===== config.mk =====
export PLATFORM = asap7
export DESIGN_NAME = mic1_microsequencer_flat
export DESIGN_NICKNAME = d
export VERILOG_FILES = /design/src/rtl/mic1_microsequencer_if.sv /design/src/rtl/mic1_microsequencer.sv /design/src/flat_wrapper.sv
export SDC_FILE = /design/constraint.sdc
export NUM_CORES = 1
export LEC_CHECK = 0
export CAP_MARGIN = 20
export CELL_PAD_IN_SITES_DETAIL_PLACEMENT = 1
export CELL_PAD_IN_SITES_GLOBAL_PLACEMENT = 1
export CORE_MARGIN = 1
export CORE_UTILIZATION = 51
export CORNER = WC
export CTS_CLUSTER_DIAMETER = 8
export CTS_CLUSTER_SIZE = 25
export DETAILED_ROUTE_END_ITERATION = 10
export DONT_BUFFER_PORTS = 1
export PLACE_DENSITY = 0.92
export SYNTH_ARGS = -nofsm -noshare
export SYNTH_HDL_FRONTEND = slang
export SYNTH_SLANG_ARGS = --single-unit

===== constraint.sdc =====
# times in ps, capacitances in fF
create_clock -name clk -period 594 [get_ports clk]
set_input_delay 29.7 -clock clk [delete_from_list [all_inputs] [get_ports clk]]
set_output_delay 29.7 -clock clk [all_outputs]
set_load 5 [all_outputs]

===== src/rtl/mic1_microsequencer_if.sv =====
// mic1_microsequencer_if
//   Bundles the microsequencer's MIR fields, ULA status, memory handshake and
//   sequencer status outputs.
//   master : control store / datapath side (drives MIR fields, ULA flags, MBR,
//            mem_ready; observes mpc/exec/flags/status)
//   slave  : the microsequencer itself
//   When MIC1_SEQ_STEP_EN is defined the bundle also carries step_mode/step.
interface mic1_microsequencer_if #(
    parameter int ADDR_W = 9
);
    logic [ADDR_W-1:0] next_addr;   // MIR NEXT_ADDRESS
    logic              jmpc;        // MIR JMPC
    logic              jamn;        // MIR JAMN
    logic              jamz;        // MIR JAMZ
    logic              mem_req;     // MIR read/fetch bit
    logic              alu_n;       // ULA N
    logic              alu_z;       // ULA Z
    logic [7:0]        mbr;         // opcode byte for JMPC
    logic              mem_ready;   // memory data valid
    logic [ADDR_W-1:0] mpc;         // current control-store address
    logic              exec;        // microinstruction commits this cycle
    logic              n_flag;      // latched N
    logic              z_flag;      // latched Z
    logic              halted;      // sequencer stopped
    logic              mem_fault;   // sticky memory timeout
`ifdef MIC1_SEQ_STEP_EN
    logic              step_mode;   // single-step mode enable
    logic              step;        // commit strobe while single-stepping
`endif

    modport master (
        output next_addr, jmpc, jamn, jamz, mem_req, alu_n, alu_z, mbr, mem_ready,
`ifdef MIC1_SEQ_STEP_EN
        output step_mode, step,
`endif
        input  mpc, exec, n_flag, z_flag, halted, mem_fault
    );

    modport slave (
        input  next_addr, jmpc, jamn, jamz, mem_req, alu_n, alu_z, mbr, mem_ready,
`ifdef MIC1_SEQ_STEP_EN
        input  step_mode, step,
`endif
        output mpc, exec, n_flag, z_flag, halted, mem_fault
    );
endinterface


===== src/rtl/mic1_microsequencer.sv =====
// mic1_microsequencer
//   MIC-1 microprogram sequencer. Owns the MPC and forms the next
//   control-store address from NEXT_ADDRESS, the JAMN/JAMZ/JMPC bits, the ULA
//   N/Z outputs and MBR. Stalls while a memory read/fetch is outstanding and
//   stops for good at HALT_ADDR (or on a memory timeout).
// Ports
//   clk    : rising-edge clock
//   rst_n  : asynchronous active-low reset
//   bus    : mic1_microsequencer_if.slave (MIR fields, ULA flags, MBR,
//            mem_ready in; mpc, exec, n_flag, z_flag, halted, mem_fault out)
// Optional feature
//   MIC1_SEQ_STEP_EN : adds step_mode/step; with step_mode=1 the RUN state
//   only commits on cycles where step=1.
module mic1_microsequencer #(
    parameter int              ADDR_W      = 9,
    parameter logic [ADDR_W-1:0] RESET_ADDR = '0,
    parameter logic [ADDR_W-1:0] HALT_ADDR  = {ADDR_W{1'b1}},
    parameter int              MEM_TIMEOUT = 16
) (
    input  logic clk,
    input  logic rst_n,
    mic1_microsequencer_if.slave bus
);
    // Counter only needs to reach MEM_TIMEOUT-1; with no timeout it simply wraps.
    localparam int CNT_W = (MEM_TIMEOUT > 2) ? $clog2(MEM_TIMEOUT) : 1;
    localparam bit HAS_TIMEOUT = (MEM_TIMEOUT != 0);

    typedef enum logic [1:0] {RUN, WAIT_MEM, HALT} state_t;

    state_t            stateReg, stateNext;
    logic [ADDR_W-1:0] mpcReg, mpcNext;
    logic              nReg, nNext;
    logic              zReg, zNext;
    logic              faultReg, faultNext;
    logic [CNT_W-1:0]  cntReg, cntNext;
    logic [ADDR_W-1:0] naWord;
    logic              stepOk;
    logic              timeoutHit;
    logic              execNow;

    // Next-address formation is pure OR: JAM bits can only set the top bit,
    // JMPC ORs the opcode into the low byte.
    always_comb begin
        naWord = bus.next_addr;
        naWord[ADDR_W-1] = bus.next_addr[ADDR_W-1]
                         | (bus.jamn & bus.alu_n)
                         | (bus.jamz & bus.alu_z);
        if (bus.jmpc) begin
            naWord[7:0] = bus.next_addr[7:0] | bus.mbr;
        end
    end

`ifdef MIC1_SEQ_STEP_EN
    assign stepOk = ~bus.step_mode | bus.step;
`else
    assign stepOk = 1'b1;
`endif

    assign timeoutHit = HAS_TIMEOUT && (cntReg == CNT_W'(MEM_TIMEOUT - 1));

    always_comb begin
        stateNext = stateReg;
        mpcNext   = mpcReg;
        nNext     = nReg;
        zNext     = zReg;
        faultNext = faultReg;
        cntNext   = cntReg;
        execNow   = 1'b0;
        case (stateReg)
            RUN: begin
                if (stepOk) begin
                    execNow = 1'b1;
                    mpcNext = naWord;
                    nNext   = bus.alu_n;
                    zNext   = bus.alu_z;
                    // Halt wins over a memory request in the same microinstruction.
                    if (naWord == HALT_ADDR) begin
                        stateNext = HALT;
                    end else if (bus.mem_req) begin
                        stateNext = WAIT_MEM;
                        cntNext   = '0;
                    end
                end
            end
            WAIT_MEM: begin
                cntNext = cntReg + 1'b1;
                // Data arriving on the last allowed cycle still counts as success.
                if (bus.mem_ready) begin
                    stateNext = RUN;
                end else if (timeoutHit) begin
                    stateNext = HALT;
                    faultNext = 1'b1;
                end
            end
            HALT: begin
            end
            default: begin
                stateNext = HALT;
            end
        endcase
    end

    always_ff @(posedge clk or negedge rst_n) begin
        if (!rst_n) begin
            stateReg <= RUN;
            mpcReg   <= RESET_ADDR;
            nReg     <= 1'b0;
            zReg     <= 1'b0;
            faultReg <= 1'b0;
            cntReg   <= '0;
        end else begin
            stateReg <= stateNext;
            mpcReg   <= mpcNext;
            nReg     <= nNext;
            zReg     <= zNext;
            faultReg <= faultNext;
            cntReg   <= cntNext;
        end
    end

    assign bus.mpc       = mpcReg;
    assign bus.exec      = execNow;
    assign bus.n_flag    = nReg;
    assign bus.z_flag    = zReg;
    assign bus.halted    = (stateReg == HALT);
    assign bus.mem_fault = faultReg;
endmodule


===== src/flat_wrapper.sv =====
// flat-port wrapper written by rule: the top's interface ports become plain ports
module mic1_microsequencer_flat 
#(
    parameter int              ADDR_W      = 9,
    parameter logic [ADDR_W-1:0] RESET_ADDR = '0,
    parameter logic [ADDR_W-1:0] HALT_ADDR  = {ADDR_W{1'b1}},
    parameter int              MEM_TIMEOUT = 16
)
  (clk, rst_n, bus_next_addr, bus_jmpc, bus_jamn, bus_jamz, bus_mem_req, bus_alu_n, bus_alu_z, bus_mbr, bus_mem_ready, bus_mpc, bus_exec, bus_n_flag, bus_z_flag, bus_halted, bus_mem_fault);
  mic1_microsequencer_if #(.ADDR_W(ADDR_W)) bus_i ();
  input  logic clk;
  input  logic rst_n;
  input wire logic [$bits(bus_i.next_addr)-1:0] bus_next_addr;
  input wire logic [$bits(bus_i.jmpc)-1:0] bus_jmpc;
  input wire logic [$bits(bus_i.jamn)-1:0] bus_jamn;
  input wire logic [$bits(bus_i.jamz)-1:0] bus_jamz;
  input wire logic [$bits(bus_i.mem_req)-1:0] bus_mem_req;
  input wire logic [$bits(bus_i.alu_n)-1:0] bus_alu_n;
  input wire logic [$bits(bus_i.alu_z)-1:0] bus_alu_z;
  input wire logic [$bits(bus_i.mbr)-1:0] bus_mbr;
  input wire logic [$bits(bus_i.mem_ready)-1:0] bus_mem_ready;
  output wire logic [$bits(bus_i.mpc)-1:0] bus_mpc;
  output wire logic [$bits(bus_i.exec)-1:0] bus_exec;
  output wire logic [$bits(bus_i.n_flag)-1:0] bus_n_flag;
  output wire logic [$bits(bus_i.z_flag)-1:0] bus_z_flag;
  output wire logic [$bits(bus_i.halted)-1:0] bus_halted;
  output wire logic [$bits(bus_i.mem_fault)-1:0] bus_mem_fault;
  assign bus_i.next_addr = bus_next_addr;
  assign bus_i.jmpc = bus_jmpc;
  assign bus_i.jamn = bus_jamn;
  assign bus_i.jamz = bus_jamz;
  assign bus_i.mem_req = bus_mem_req;
  assign bus_i.alu_n = bus_alu_n;
  assign bus_i.alu_z = bus_alu_z;
  assign bus_i.mbr = bus_mbr;
  assign bus_i.mem_ready = bus_mem_ready;
  assign bus_mpc = bus_i.mpc;
  assign bus_exec = bus_i.exec;
  assign bus_n_flag = bus_i.n_flag;
  assign bus_z_flag = bus_i.z_flag;
  assign bus_halted = bus_i.halted;
  assign bus_mem_fault = bus_i.mem_fault;
  mic1_microsequencer #(.ADDR_W(ADDR_W), .RESET_ADDR(RESET_ADDR), .HALT_ADDR(HALT_ADDR), .MEM_TIMEOUT(MEM_TIMEOUT)) u_core (.clk(clk), .rst_n(rst_n), .bus(bus_i));
endmodule

**Word level (Yosys, flattened, before mapping)**

Cells that the tools add are included.

- Bits in registers: 18

- Bitwise gates (word level): 7
- Reductions and logical operators: 5
- Add/subtract/negate cells: 1
- Multiplexer cells: 10
- Equal/unequal tests: 8

Operator list:

| operator | count |
|---|---|
| $eq 9x9->1 const B | 1 |
| $reduce_and 3->1 | 3 |
| $mux 2 | 4 |
| $mux 4 | 2 |
| $mux 8 | 1 |
| $or 8x8->8 | 1 |
| $pmux 4 s2 | 1 |
| $ne 3x2->1 const B | 2 |
| $pmux 2 s3 | 1 |
| $add 4x1->4 const B | 1 |
| $eq 4x4->1 const B | 1 |
| $ne 2x2->1 const B | 2 |
| $and 1x1->1 | 2 |
| $eq 2x1->1 const B | 1 |
| $eq 2x2->1 const B | 1 |
| $logic_not 2->1 | 1 |
| $not 1->1 | 2 |
| $or 1x1->1 | 2 |
| $reduce_bool 2->1 | 1 |
| $mux 1 | 1 |

**Longest topological paths before layout**

Gate-level depths: netlist of run 1.

- Depth in word-level cells: 6
- Depth in mapped cells: 6
- Depth with buffers taken out: 5

**Least setup slack after synthesis of run 1**

Ideal clock, no wire load.

- Kind: register to register
- From: reg u_core.stateReg[1]
- To: reg u_core.cntReg[3]
- Setup time: 33.2 ps
- Data required time: 560.8 ps
- Arrival: 291.6 ps
- Cell stages (with the launch flop): 5
- Clock period less this slack: 324.8 ps
- Setup slack: 269.2 ps
- Cells stage by stage: DFFASRHQNx1 > INVx2 > OR5x1 > XOR2x2 > AND2x4

- Longest elaborated chain between the ends: 3
- Elaborated cells between the ends (all ways): 7
- Those cells by class: 3 x eq/ne; 1 x mux; 3 x reduce/logical

RTL lines:

| item | line | RTL |
|---|---|---|
| start: declaration | mic1_microsequencer.sv:30 | `state_t stateReg, stateNext;` |
| start signal: assignment | mic1_microsequencer.sv:112 | `stateReg <= stateNext;` |
| $logic_not 2->1 / $eq 2x1->1 (equally long branches) | mic1_microsequencer.sv:69 | `case (stateReg)` |
| $ne 2x2->1 (no line) / $reduce_bool 2->1 (equally long branches) | - |  |
| $reduce_and 3->1 (no line) | - |  |
| end signal: assignment | mic1_microsequencer.sv:117 | `cntReg <= cntNext;` |
| end: declaration | mic1_microsequencer.sv:35 | `logic [CNT_W-1:0] cntReg, cntNext;` |

Several ways; a longest one is shown, not always the timed one.
A chain may end at the register's enable or synchronous reset.

**Worst setup path in the final report of run 1**

- From: reg u_core.stateReg[0]
- To: reg u_core.cntReg[1]

Same word-level chain as after synthesis.

==> results of run 1 <==
## flip-flops by register name, indices dropped and copies added (netlist names)
register and cells:
u_core.bus.mem_fault 1, u_core.bus.mpc 9, u_core.bus.n_flag 1, u_core.bus.z_flag 1, u_core.cntReg 4, u_core.stateReg 2
## layout by cell type, fill, tap and decap left out, types with 2 or more instances in the layout
| master | n |
|---|---|
| AND3x2 | 2 |
| OA21x2 | 11 |
| OAI21x1 | 2 |
| DFFASRHQNx1 | 18 |
| OA22x2 | 4 |
| OR3x1 | 3 |
| BUFx2 | 13 |
| INVx1 | 14 |
| TIEHIx1 | 18 |
| INVx2 | 2 |
| AO21x1 | 11 |
| OR2x2 | 9 |
| AND4x1 | 3 |
| AND3x1 | 3 |
| NAND2x1 | 4 |
## final timing paths
kind | cells after the start | slack (ps) | end
max in group asynchronous | 3 | 542 | u_core.bus.z_flag
worst min-delay path | 3 | 4 | u_core.bus.n_flag
worst max-delay path | 5 | 158 | u_core.cntReg[1]
min in group asynchronous | 3 | 14 | u_core.bus.mpc[1]
worst max register to register | 5 | 158 | u_core.cntReg[1]
worst min register to register | 1 | 85 | u_core.bus.mem_fault
## tightest hold or removal path, stage by stage
cell,delay [ps]
BUFx2,24
AND3x1,23
AO21x1,26
## timing repair
item / CTS / global route
endpoints found under the hold margin: 26 / 0
hold buffers: 10 / 0
setup buffers: 0 / 0
resized for setup: 0 / 0
## cell type report
cell class,instances,area share [%]
Sequential cell,18,39.53
Tap cell,38,6.419
Timing Repair Buffer,10,4.223
Inverter,16,4.223
Clock buffer,4,2.280
Multi-Input combinational cell,64,38.77
Tie cell,18,4.561
## power breakdown
group / switching [uW] / leakage, uW / internal (uW)
clock network: 8.86 / 0.00613 / 8.48
registers: 8.33 / 0.0453 / 43.2
logic: 37.9 / 0.103 / 23.0
total: 55.0 / 0.154 / 74.7
## kinds of logic (layout without fill, tap and decap cells)
group / after synthesis / count (layout)
xor gates and xnor gates: 1 / 1
and+or+nand+nor: 32 / 32
buffers and inverters: 21 / 30
AOI/OAI and AO/OA: 31 / 31
DFF: 18 / 18
other: 1 / 18
## through the flow
step	std cells	total power [uW]	hold slack (ps)	utilization (%)	instance area, um2
after floorplan	121	109.2	1.452	-	15.48
after global placement	154	109.4	2.245	58.85	16.14
after detailed placement	154	111.6	2.186	58.85	16.14
after CTS	168	130.1	4.845	62.95	17.26
after global routing	168	133.8	1.214	62.95	17.26
final	168	129.9	4.449	62.95	17.26
## metal layers
layer,vias up,GRT usage [%],wire length (um)
M5,0,2.855,28
M6,0,0,0
M1,384,-,-
M3,92,17.27,160
M2,537,15.28,97
M7,-,0,0
M4,28,3.591,49
==> run_results.csv, run 1 <==
group,metric,value,unit
status,status,"finished clean",
synth,synthSimpleGateAreaFrac,20.97,%
synth,synth_top_area_cell,"DFFASRHQNx1",
worst_setup_path,start_kind,"flop",
placed_design,place.detailed.hpwl,274,um
placed_design,portBuffers,0,
sta,drv_slew,0,
worst_setup_path,worstPathRequired,641,ps
floorplanning,core,27.43,um2
cts,insertion_delay,67,ps
synth,synth_top_area_share,46.29,%
floorplanning,initial_utilization,53.75,%
synth,synth_compound_area_share,23.34,%
routing,drt-wirelength-per-cell,1.994,um
sta,fin_crit_sh,73.44,%
cts,cts.path.max_buffers,2,
routing,drt-total-wl,335,um
power_and_ir_drop,ir_worst_vdd,0.004298,V
sta,rsz0062_at_grt,"no",
cts,htree_num_levels,1,
global_routing,grt_overflow,0,
synth,synthCells,104,
routing,drt-pass1-iter-count,2,
final_layout,layout-drive-gt1-share,38.46,%
flow_run,cap_violations,0,
synth,synth-main-ff-cell,"DFFASRHQNx1",
sta,period_needed,436.2,ps
synth,synthArstFlopShare,100.0,%
global_routing,grt_pass1_vias,1084,
floorplanning,ioPinCount,40,
synth,ys.warnings.count,1,
synth,synth-seq-cells,18,
worst_setup_path,crit_path_max_incr_delay,152,ps
sta,skew,5.699,ps
cts,cts_tree,"done",
sta,hold_violations,0,
worst_setup_path,crit_chain,"NAND2x2, INVx2, NAND2x1, AO31x2, AND3x2",
global_routing,track_usage,7.990,%
floorplanning,die_w,7.376,um
worst_setup_path,critPathSlowestCell,"DFFASRHQNx1",
synth,synthTopCellsByArea,"DFFASRHQNx1 (46%), OA21x2 (7.6%), AO21x1 (6.5%)",
final_layout,n_antenna_cell,0,
sta,worstMarginPinSlew,134.8,ps
worst_setup_path,crit_path_end_kind,"flop",
sta,setup_viol,0,
synth,synth_comb_area_leader,"compound AO/OA/AOI/OAI gates",
worst_setup_path,cp.arrival,483,ps
sta,slew-limit-headroom,57.86,%
floorplanning,die-area,54.41,um2
global_routing,grt_max_degree,19,
synth,seq_area_frac_synth,46.29,%
worst_setup_path,cp_top_family,"flip-flops",
cts,cts.sinks,18,
synth,synthTopCellsByCount,"DFFASRHQNx1 (18), INVx1 (14), AO21x1 (11), OA21x2 (11), OR2x2 (9)",
final_layout,ff_latch_area,6.823,um2
synth,synth_xor_area_share,1.088,%
hold_path,hp-class,"in2reg",
worst_setup_path,critPathMaxFanout,12,
routing,viasPerCell,6.196,
power_and_ir_drop,leakagePower,0.1541,uW
synth,syn-cell-area,14.74,um2
placed_design,pre_cts_ws,157.5,ps
cts,cts-root-buf,"BUFx2",
routing,drtIter0Drc,22,
synth,yosysMostFrequentCell,"DFFASRHQNx1",
routing,vias,1041,
cts,clk_pin_slew_worst_paths,49,ps
worst_setup_path,r2r_start,"u_core.stateReg[0]",
final_layout,multi_input_comb_area,6.692,um2
final_layout,syn2layout_area_growth,17.11,%
cts,cts_buffers,3,
worst_setup_path,worstSetupPathType,"reg2reg",
synth,ys_types,29,
worst_setup_path,critPathLaunch,"u_core.stateReg[0]",
routing,route.detailed.drc,0,
final_layout,fillerInstances,204,
sta,fin_ws,157.8,ps
synth,syn_area_per_cell,0.1417,um2
synth,synthAdderAreaFrac,0,%
global_routing,grt_pass1_wl,521,um
hold_path,hold_start,"bus_alu_n",
placed_design,gp_congestion,0.5008,
power_and_ir_drop,power_density,7522,nW/um2
sta,fin_tns_setup,0,ps
floorplanning,die_y,7.376,um
sta,fmax,2292,MHz
floorplanning,rows,19,
final_layout,nets,157,
routing,drt.antenna.violating_nets,0,
worst_setup_path,cp_num_buf_inv,1,
Note: power is estimated with default switching activity, not from simulation.
==> run 2, diff against run 1 <==
--- a/config.mk
+++ b/config.mk
@@ -9,13 +9,13 @@
 export CELL_PAD_IN_SITES_DETAIL_PLACEMENT = 1
 export CELL_PAD_IN_SITES_GLOBAL_PLACEMENT = 1
 export CORE_MARGIN = 1
-export CORE_UTILIZATION = 51
+export CORE_UTILIZATION = 42
 export CORNER = WC
 export CTS_CLUSTER_DIAMETER = 8
 export CTS_CLUSTER_SIZE = 25
 export DETAILED_ROUTE_END_ITERATION = 10
 export DONT_BUFFER_PORTS = 1
-export PLACE_DENSITY = 0.92
+export PLACE_DENSITY = 0.82
 export SYNTH_ARGS = -nofsm -noshare
 export SYNTH_HDL_FRONTEND = slang
 export SYNTH_SLANG_ARGS = --single-unit
==> constraint.sdc (replaced) <==
# times in ps, capacitances in fF
create_clock -name clk -period 380 [get_ports clk]
set_input_delay 19 -clock clk [delete_from_list [all_inputs] [get_ports clk]]
set_output_delay 19 -clock clk [all_outputs]
set_load 5 [all_outputs]
==> run 2 against run 1 <==
  * Clock power increased by 55%
  * Power increased by 63%
  * Sequential share of layout area decreased by 3.3 points
  * Die area increased by 15%
  * Register-to-register slack got worse by 150 ps
  * Worst setup slack got worse by 150 ps
  * Clock skew increased by 0.91 ps
  * First-iteration DRC count increased by 18%
  * Critical path depth unchanged
  * Critical path type unchanged
==> run_results.csv, run 2 (synthesized netlist as in run 1, its figures left out) <==
group,metric,value,unit
floorplanning,core,33.37,um2
routing,wl_m2,117,um
sta,period_needed,371.0,ps
floorplanning,initial_utilization,44.17,%
sta,slew-limit-headroom,63.29,%
sta,setup_viol,0,
routing,drt.antenna.violating_nets,0,
worst_setup_path,critPathLaunch,"u_core.stateReg[0]",
routing,wl_m3,176,um
cts,cts_tree,"done",
final_layout,nets,177,
power_and_ir_drop,ir_worst_vdd,0.006988,V
final_layout,layout-drive-gt1-share,46.67,%
flow_run,cap_violations,0,
final_layout,layout_commonest_cell,"BUFx2",
routing,drt-wirelength-per-cell,1.922,um
sta,skew,6.611,ps
final_layout,final_cell_mix,"BUFx2 (33), DFFASRHQNx1 (18), TIEHIx1 (18)",
global_routing,grt_pass1_vias,1224,
routing,m4_length,33,um
floorplanning,ioPinCount,40,
hold_path,hp-class,"in2async",
floorplanning,die_y,7.924,um
final_layout,multi_input_comb_area,6.692,um2
power_and_ir_drop,power,211.2,uW
floorplanning,die-area,62.79,um2
final_layout,ff_latch_area,6.823,um2
sta,fin_crit_sh,97.64,%
cts,clk_pin_slew_worst_paths,49,ps
cts,cts.path.max_buffers,2,
cts,cts_buffers,3,
final_layout,largest_reg_flops,9,
routing,drt-total-wl,369,um
sta,fin_ws,8.966,ps
sta,drv_slew,0,
cts,insertion_delay,69,ps
worst_setup_path,worstPathRequired,427,ps
final_layout,fillerInstances,245,
final_layout,n_antenna_cell,0,
worst_setup_path,critPathMaxFanout,6,
worst_setup_path,cp.arrival,418,ps
global_routing,grt_overflow,0,
routing,vias,1143,
placed_design,pre_cts_ws,36.87,ps
cts,cts.sinks,18,
global_routing,grt_pass1_wl,573,um
placed_design,gp_congestion,0.4748,
worst_setup_path,worstSetupPathType,"reg2reg",
floorplanning,die_w,7.924,um
worst_setup_path,start_kind,"flop",
cts,cts-root-buf,"BUFx2",
routing,drtIter0Drc,26,
sta,rsz0062_at_grt,"no",
sta,hold_violations,0,
global_routing,track_usage,7.569,%
worst_setup_path,reg2regPathDepth,5,
final_layout,syn2layout_area_growth,27.80,%
cts,post_cts_resized,0,
floorplanning,rows,21,
placed_design,portBuffers,0,
placed_design,place.detailed.hpwl,261.3,um
sta,fin_tns_setup,0,ps
routing,drt-pass1-iter-count,2,
global_routing,grt_max_degree,19,
worst_setup_path,crit_path_end_kind,"flop",
status,status,"finished clean",
cts,post-cts-setup-buffer-count,0,
worst_setup_path,r2r_start,"u_core.stateReg[0]",
sta,hold_slack,1.083,ps
routing,route.detailed.drc,0,
power_and_ir_drop,leakagePower,0.1751,uW
cts,htree_num_levels,1,
sta,worstMarginPinSlew,117.5,ps
power_and_ir_drop,power_density,11210,nW/um2
sta,fmax,2695,MHz
routing,viasPerCell,5.953,
run 2: cell count changes in the layout (fill, tap and decap cells not counted), sizes merged:
cell  before  now
BUF       14   34
run 2: per-layer routing:
metal / GRT usage [%] / share of wire, %
M7: 0 / 0
M5: 4.429 / 11
M4: 2.273 / 8.9
M3: 15.80 / 48
M2: 14.65 / 32
M6: 0 / 0
run 2: where the power goes:
part / leakage (uW) / internal [uW] / switching (uW)
clock: 0.00613 / 13.3 / 13.7
sequential: 0.0453 / 67.6 / 10.5
combinational: 0.124 / 41.5 / 64.5
run 2: area by class of cell:
| type | instances | area share (%) |
|---|---|---|
| tie cells | 18 | 4.180 |
| repair buffers | 30 | 11.61 |
| multi-input cells | 64 | 35.53 |
| well taps | 42 | 6.502 |
| clock buffers | 4 | 2.090 |
| flip-flops and latches | 18 | 36.22 |
| inverters | 16 | 3.870 |
run 2: path summary, 6_finish.rpt:
check	slack [ps]	endpoint
max	9	u_core.stateReg[0]
min	1	u_core.cntReg[1]
max reg2reg	9	u_core.stateReg[0]
min reg2reg	84	u_core.bus.mem_fault
max in group asynchronous	342	u_core.bus.mem_fault
min in group clk	3	u_core.bus.mpc[6]
run 2: worst max-delay path: stages, from the launching register on:
cell and delay [ps]:
DFFASRHQNx1 135, BUFx2 60, OR2x4 57, OR3x1 51, NAND2x1 18, BUFx2 28
run 2: what timing repair did:
action | in CTS | in global routing
hold endpoints to repair | 34 | 1
setup endpoints to repair | 0 | 0
hold buffers | 25 | 1
run 2: per-stage QoR:
step           cell area [um2]  instances  utilization [%]
2_1_floorplan            15.48        121                -
3_3_place_gp             16.55        162            49.59
3_5_place_dp             16.55        162            49.59
4_1_cts                  18.76        191            56.23
5_1_grt                  18.84        192            56.44
6_report                 18.84        192            56.44
==> run 3, diff against run 2 <==
--- a/config.mk
+++ b/config.mk
@@ -15,7 +15,7 @@
 export CTS_CLUSTER_SIZE = 25
 export DETAILED_ROUTE_END_ITERATION = 10
 export DONT_BUFFER_PORTS = 1
-export PLACE_DENSITY = 0.82
+export PLACE_DENSITY = 0.85
 export SYNTH_ARGS = -nofsm -noshare
 export SYNTH_HDL_FRONTEND = slang
 export SYNTH_SLANG_ARGS = --single-unit
==> run 3 against run 2 <==
  * Cell area decreased by 1.9%
  * Sequential cell count unchanged
  * Sequential power increased by 2%
  * Clock power decreased by 3%
  * Non-clock buffer count decreased by 5
  * Critical path depth unchanged
  * Via count decreased by 4.0%
  * Die area unchanged
  * Cell count decreased by 2.6%
  * Sequential share of layout area increased by 0.71 points
  * Maximum frequency increased by 2.0%
  * Routed wire length decreased by 13%
==> run_results.csv, run 3 (synthesized netlist as in run 1, its figures left out) <==
group,metric,value,unit
status,status,"finished clean",
floorplanning,initial_utilization,44.17,%
worst_setup_path,start_kind,"flop",
cts,cts_buffers,3,
placed_design,place.detailed.hpwl,240.7,um
floorplanning,die_w,7.924,um
sta,fin_crit_sh,95.75,%
cts,insertion_delay,66,ps
sta,slew-limit-headroom,62.94,%
global_routing,grt_overflow,0,
placed_design,gp_congestion,0.4816,
final_layout,n_antenna_cell,0,
final_layout,fillerInstances,243,
floorplanning,die-area,62.79,um2
cts,cts-root-buf,"BUFx2",
worst_setup_path,worstPathRequired,424,ps
sta,rsz0062_at_grt,"no",
floorplanning,rows,21,
worst_setup_path,crit_path_end_kind,"flop",
worst_setup_path,cp_top_family,"flip-flops",
sta,drv_slew,0,
routing,m4_length,31,um
routing,highest_layer,"M5",
floorplanning,core,33.37,um2
worst_setup_path,crit_path_max_incr_delay,135,ps
sta,hold_violations,0,
worst_setup_path,r2r-end,"u_core.stateReg[0]",
routing,vias,1097,
global_routing,grt_max_degree,19,
routing,wl_m2,98,um
worst_setup_path,crit_chain,"BUFx2, OR2x4, OR3x1, BUFx2, NAND2x1",
routing,drt.antenna.violating_nets,0,
sta,fmax,2748,MHz
power_and_ir_drop,ir_worst_vdd,0.006388,V
sta,skew,5.762,ps
power_and_ir_drop,power_density,11130,nW/um2
final_layout,multi_input_comb_area,6.692,um2
cts,cts_tree,"done",
final_layout,stdcell_count,187,
global_routing,grt_pass1_wl,474,um
power_and_ir_drop,leakagePower,0.1698,uW
global_routing,grt_pass1_vias,1133,
worst_setup_path,cp_num_buf_inv,2,
cts,cts.path.max_buffers,2,
routing,wl_m3,155,um
hold_path,hold_start,"bus_mbr[0]",
worst_setup_path,r2r_start,"u_core.stateReg[0]",
worst_setup_path,critPathSlowestCell,"DFFASRHQNx1",
floorplanning,ioPinCount,40,
routing,drt-total-wl,321,um
routing,drt-wirelength-per-cell,1.717,um
cts,htree_num_levels,1,
worst_setup_path,worstSetupPathType,"reg2reg",
cts,clk_pin_slew_worst_paths,47,ps
sta,fin_tns_setup,0,ps
routing,route.detailed.drc,0,
routing,viasPerCell,5.866,
final_layout,largest_reg_flops,9,
cts,cts.sinks,18,
sta,setup_viol,0,
worst_setup_path,reg2regPathDepth,5,
worst_setup_path,critPathMaxFanout,6,
hold_path,holdPathEnd,"u_core.bus.mpc[0]",
worst_setup_path,r2r_setup_slack,16,ps
cts,post_cts_resized,0,
routing,drt-pass1-iter-count,2,
placed_design,portBuffers,0,
final_layout,syn2layout_area_growth,25.32,%
flow_run,cap_violations,0,
worst_setup_path,crit_top_cell,"BUFx2",
final_layout,ff_latch_area,6.823,um2
routing,drtIter0Drc,28,
final_layout,final_cell_mix,"BUFx2 (28), DFFASRHQNx1 (18), TIEHIx1 (18)",
placed_design,placedCellCount,161,
final_layout,layout-drive-gt1-share,44.83,%
hold_path,holdPathStages,3,
final_layout,nets,172,
final_layout,layout_commonest_cell,"BUFx2",
sta,worstMarginPinSlew,118.6,ps
sta,period_needed,363.9,ps
floorplanning,die_y,7.924,um
hold_path,hp-class,"in2reg",
global_routing,track_usage,6.092,%
worst_setup_path,cp.arrival,408,ps
## run 3: area by class of cell
cell class / instances / share of cell area, %
Tie cell: 18 / 4.262
Timing Repair Buffer: 25 / 9.866
Clock buffer: 4 / 2.131
Multi-Input combinational cell: 64 / 36.23
Tap cell: 42 / 6.630
Sequential cell: 18 / 36.94
Inverter: 16 / 3.946
## run 3: timing repair
action	CTS	global route
hold buffers	16	6
setup buffers	0	0
endpoints found under the hold margin	31	6
## run 3: where the power goes
part	total [uW]	switching [uW]	internal [uW]	leakage, uW
registers	79.6	12.0	67.6	0.0453
logic	99.7	59.9	39.7	0.118
clock network	26.2	13.0	13.2	0.00613
total	206	84.8	121	0.170
## run 3: layer usage
layer / vias to the layer above / GRT usage (%)
M1: 414 / -
M2: 570 / 10.66
M3: 77 / 13.95
M4: 36 / 1.860
M5: 0 / 3.143
M6: 0 / 0
M7: - / 0
## run 3: worst max path at each step
stage          depth (start not counted)  slack (ps)          startpoint              endpoint
5_1_grt                                5           8  u_core.stateReg[0]    u_core.stateReg[0]
3_3_place_gp                           4          47  u_core.stateReg[0]  u_core.bus.mem_fault
4_1_cts                                5          17  u_core.stateReg[0]    u_core.stateReg[0]
3_5_place_dp                           4          40  u_core.stateReg[1]      u_core.cntReg[3]
2_1_floorplan                          4          55  u_core.stateReg[1]      u_core.cntReg[3]
6_report                               5          16  u_core.stateReg[0]    u_core.stateReg[0]
## run 3: stage by stage
step / utilization, % / total power (uW) / setup slack (ps) / hold slack, ps / cell area [um2]
detailed placement: 49.37 / 176.1 / 40.10 / -8.621 / 16.48
finish: 55.35 / 205.6 / 16.15 / 3.696 / 18.47
global route: 55.35 / 212.9 / 8.355 / -1.513 / 18.47
global placement: 49.37 / 174.5 / 47.40 / -8.591 / 16.48
CTS: 54.04 / 206.3 / 17.12 / 0.03977 / 18.04
floorplan: - / 170.7 / 55.21 / -9.248 / 15.48
## run 3: worst min-delay path, delay by kind of cell
| family | cells | cell delay, ps |
|---|---|---|
| AOI/OAI and AO/OA | 2 | 49 |
| and+or+nand+nor | 1 | 33 |
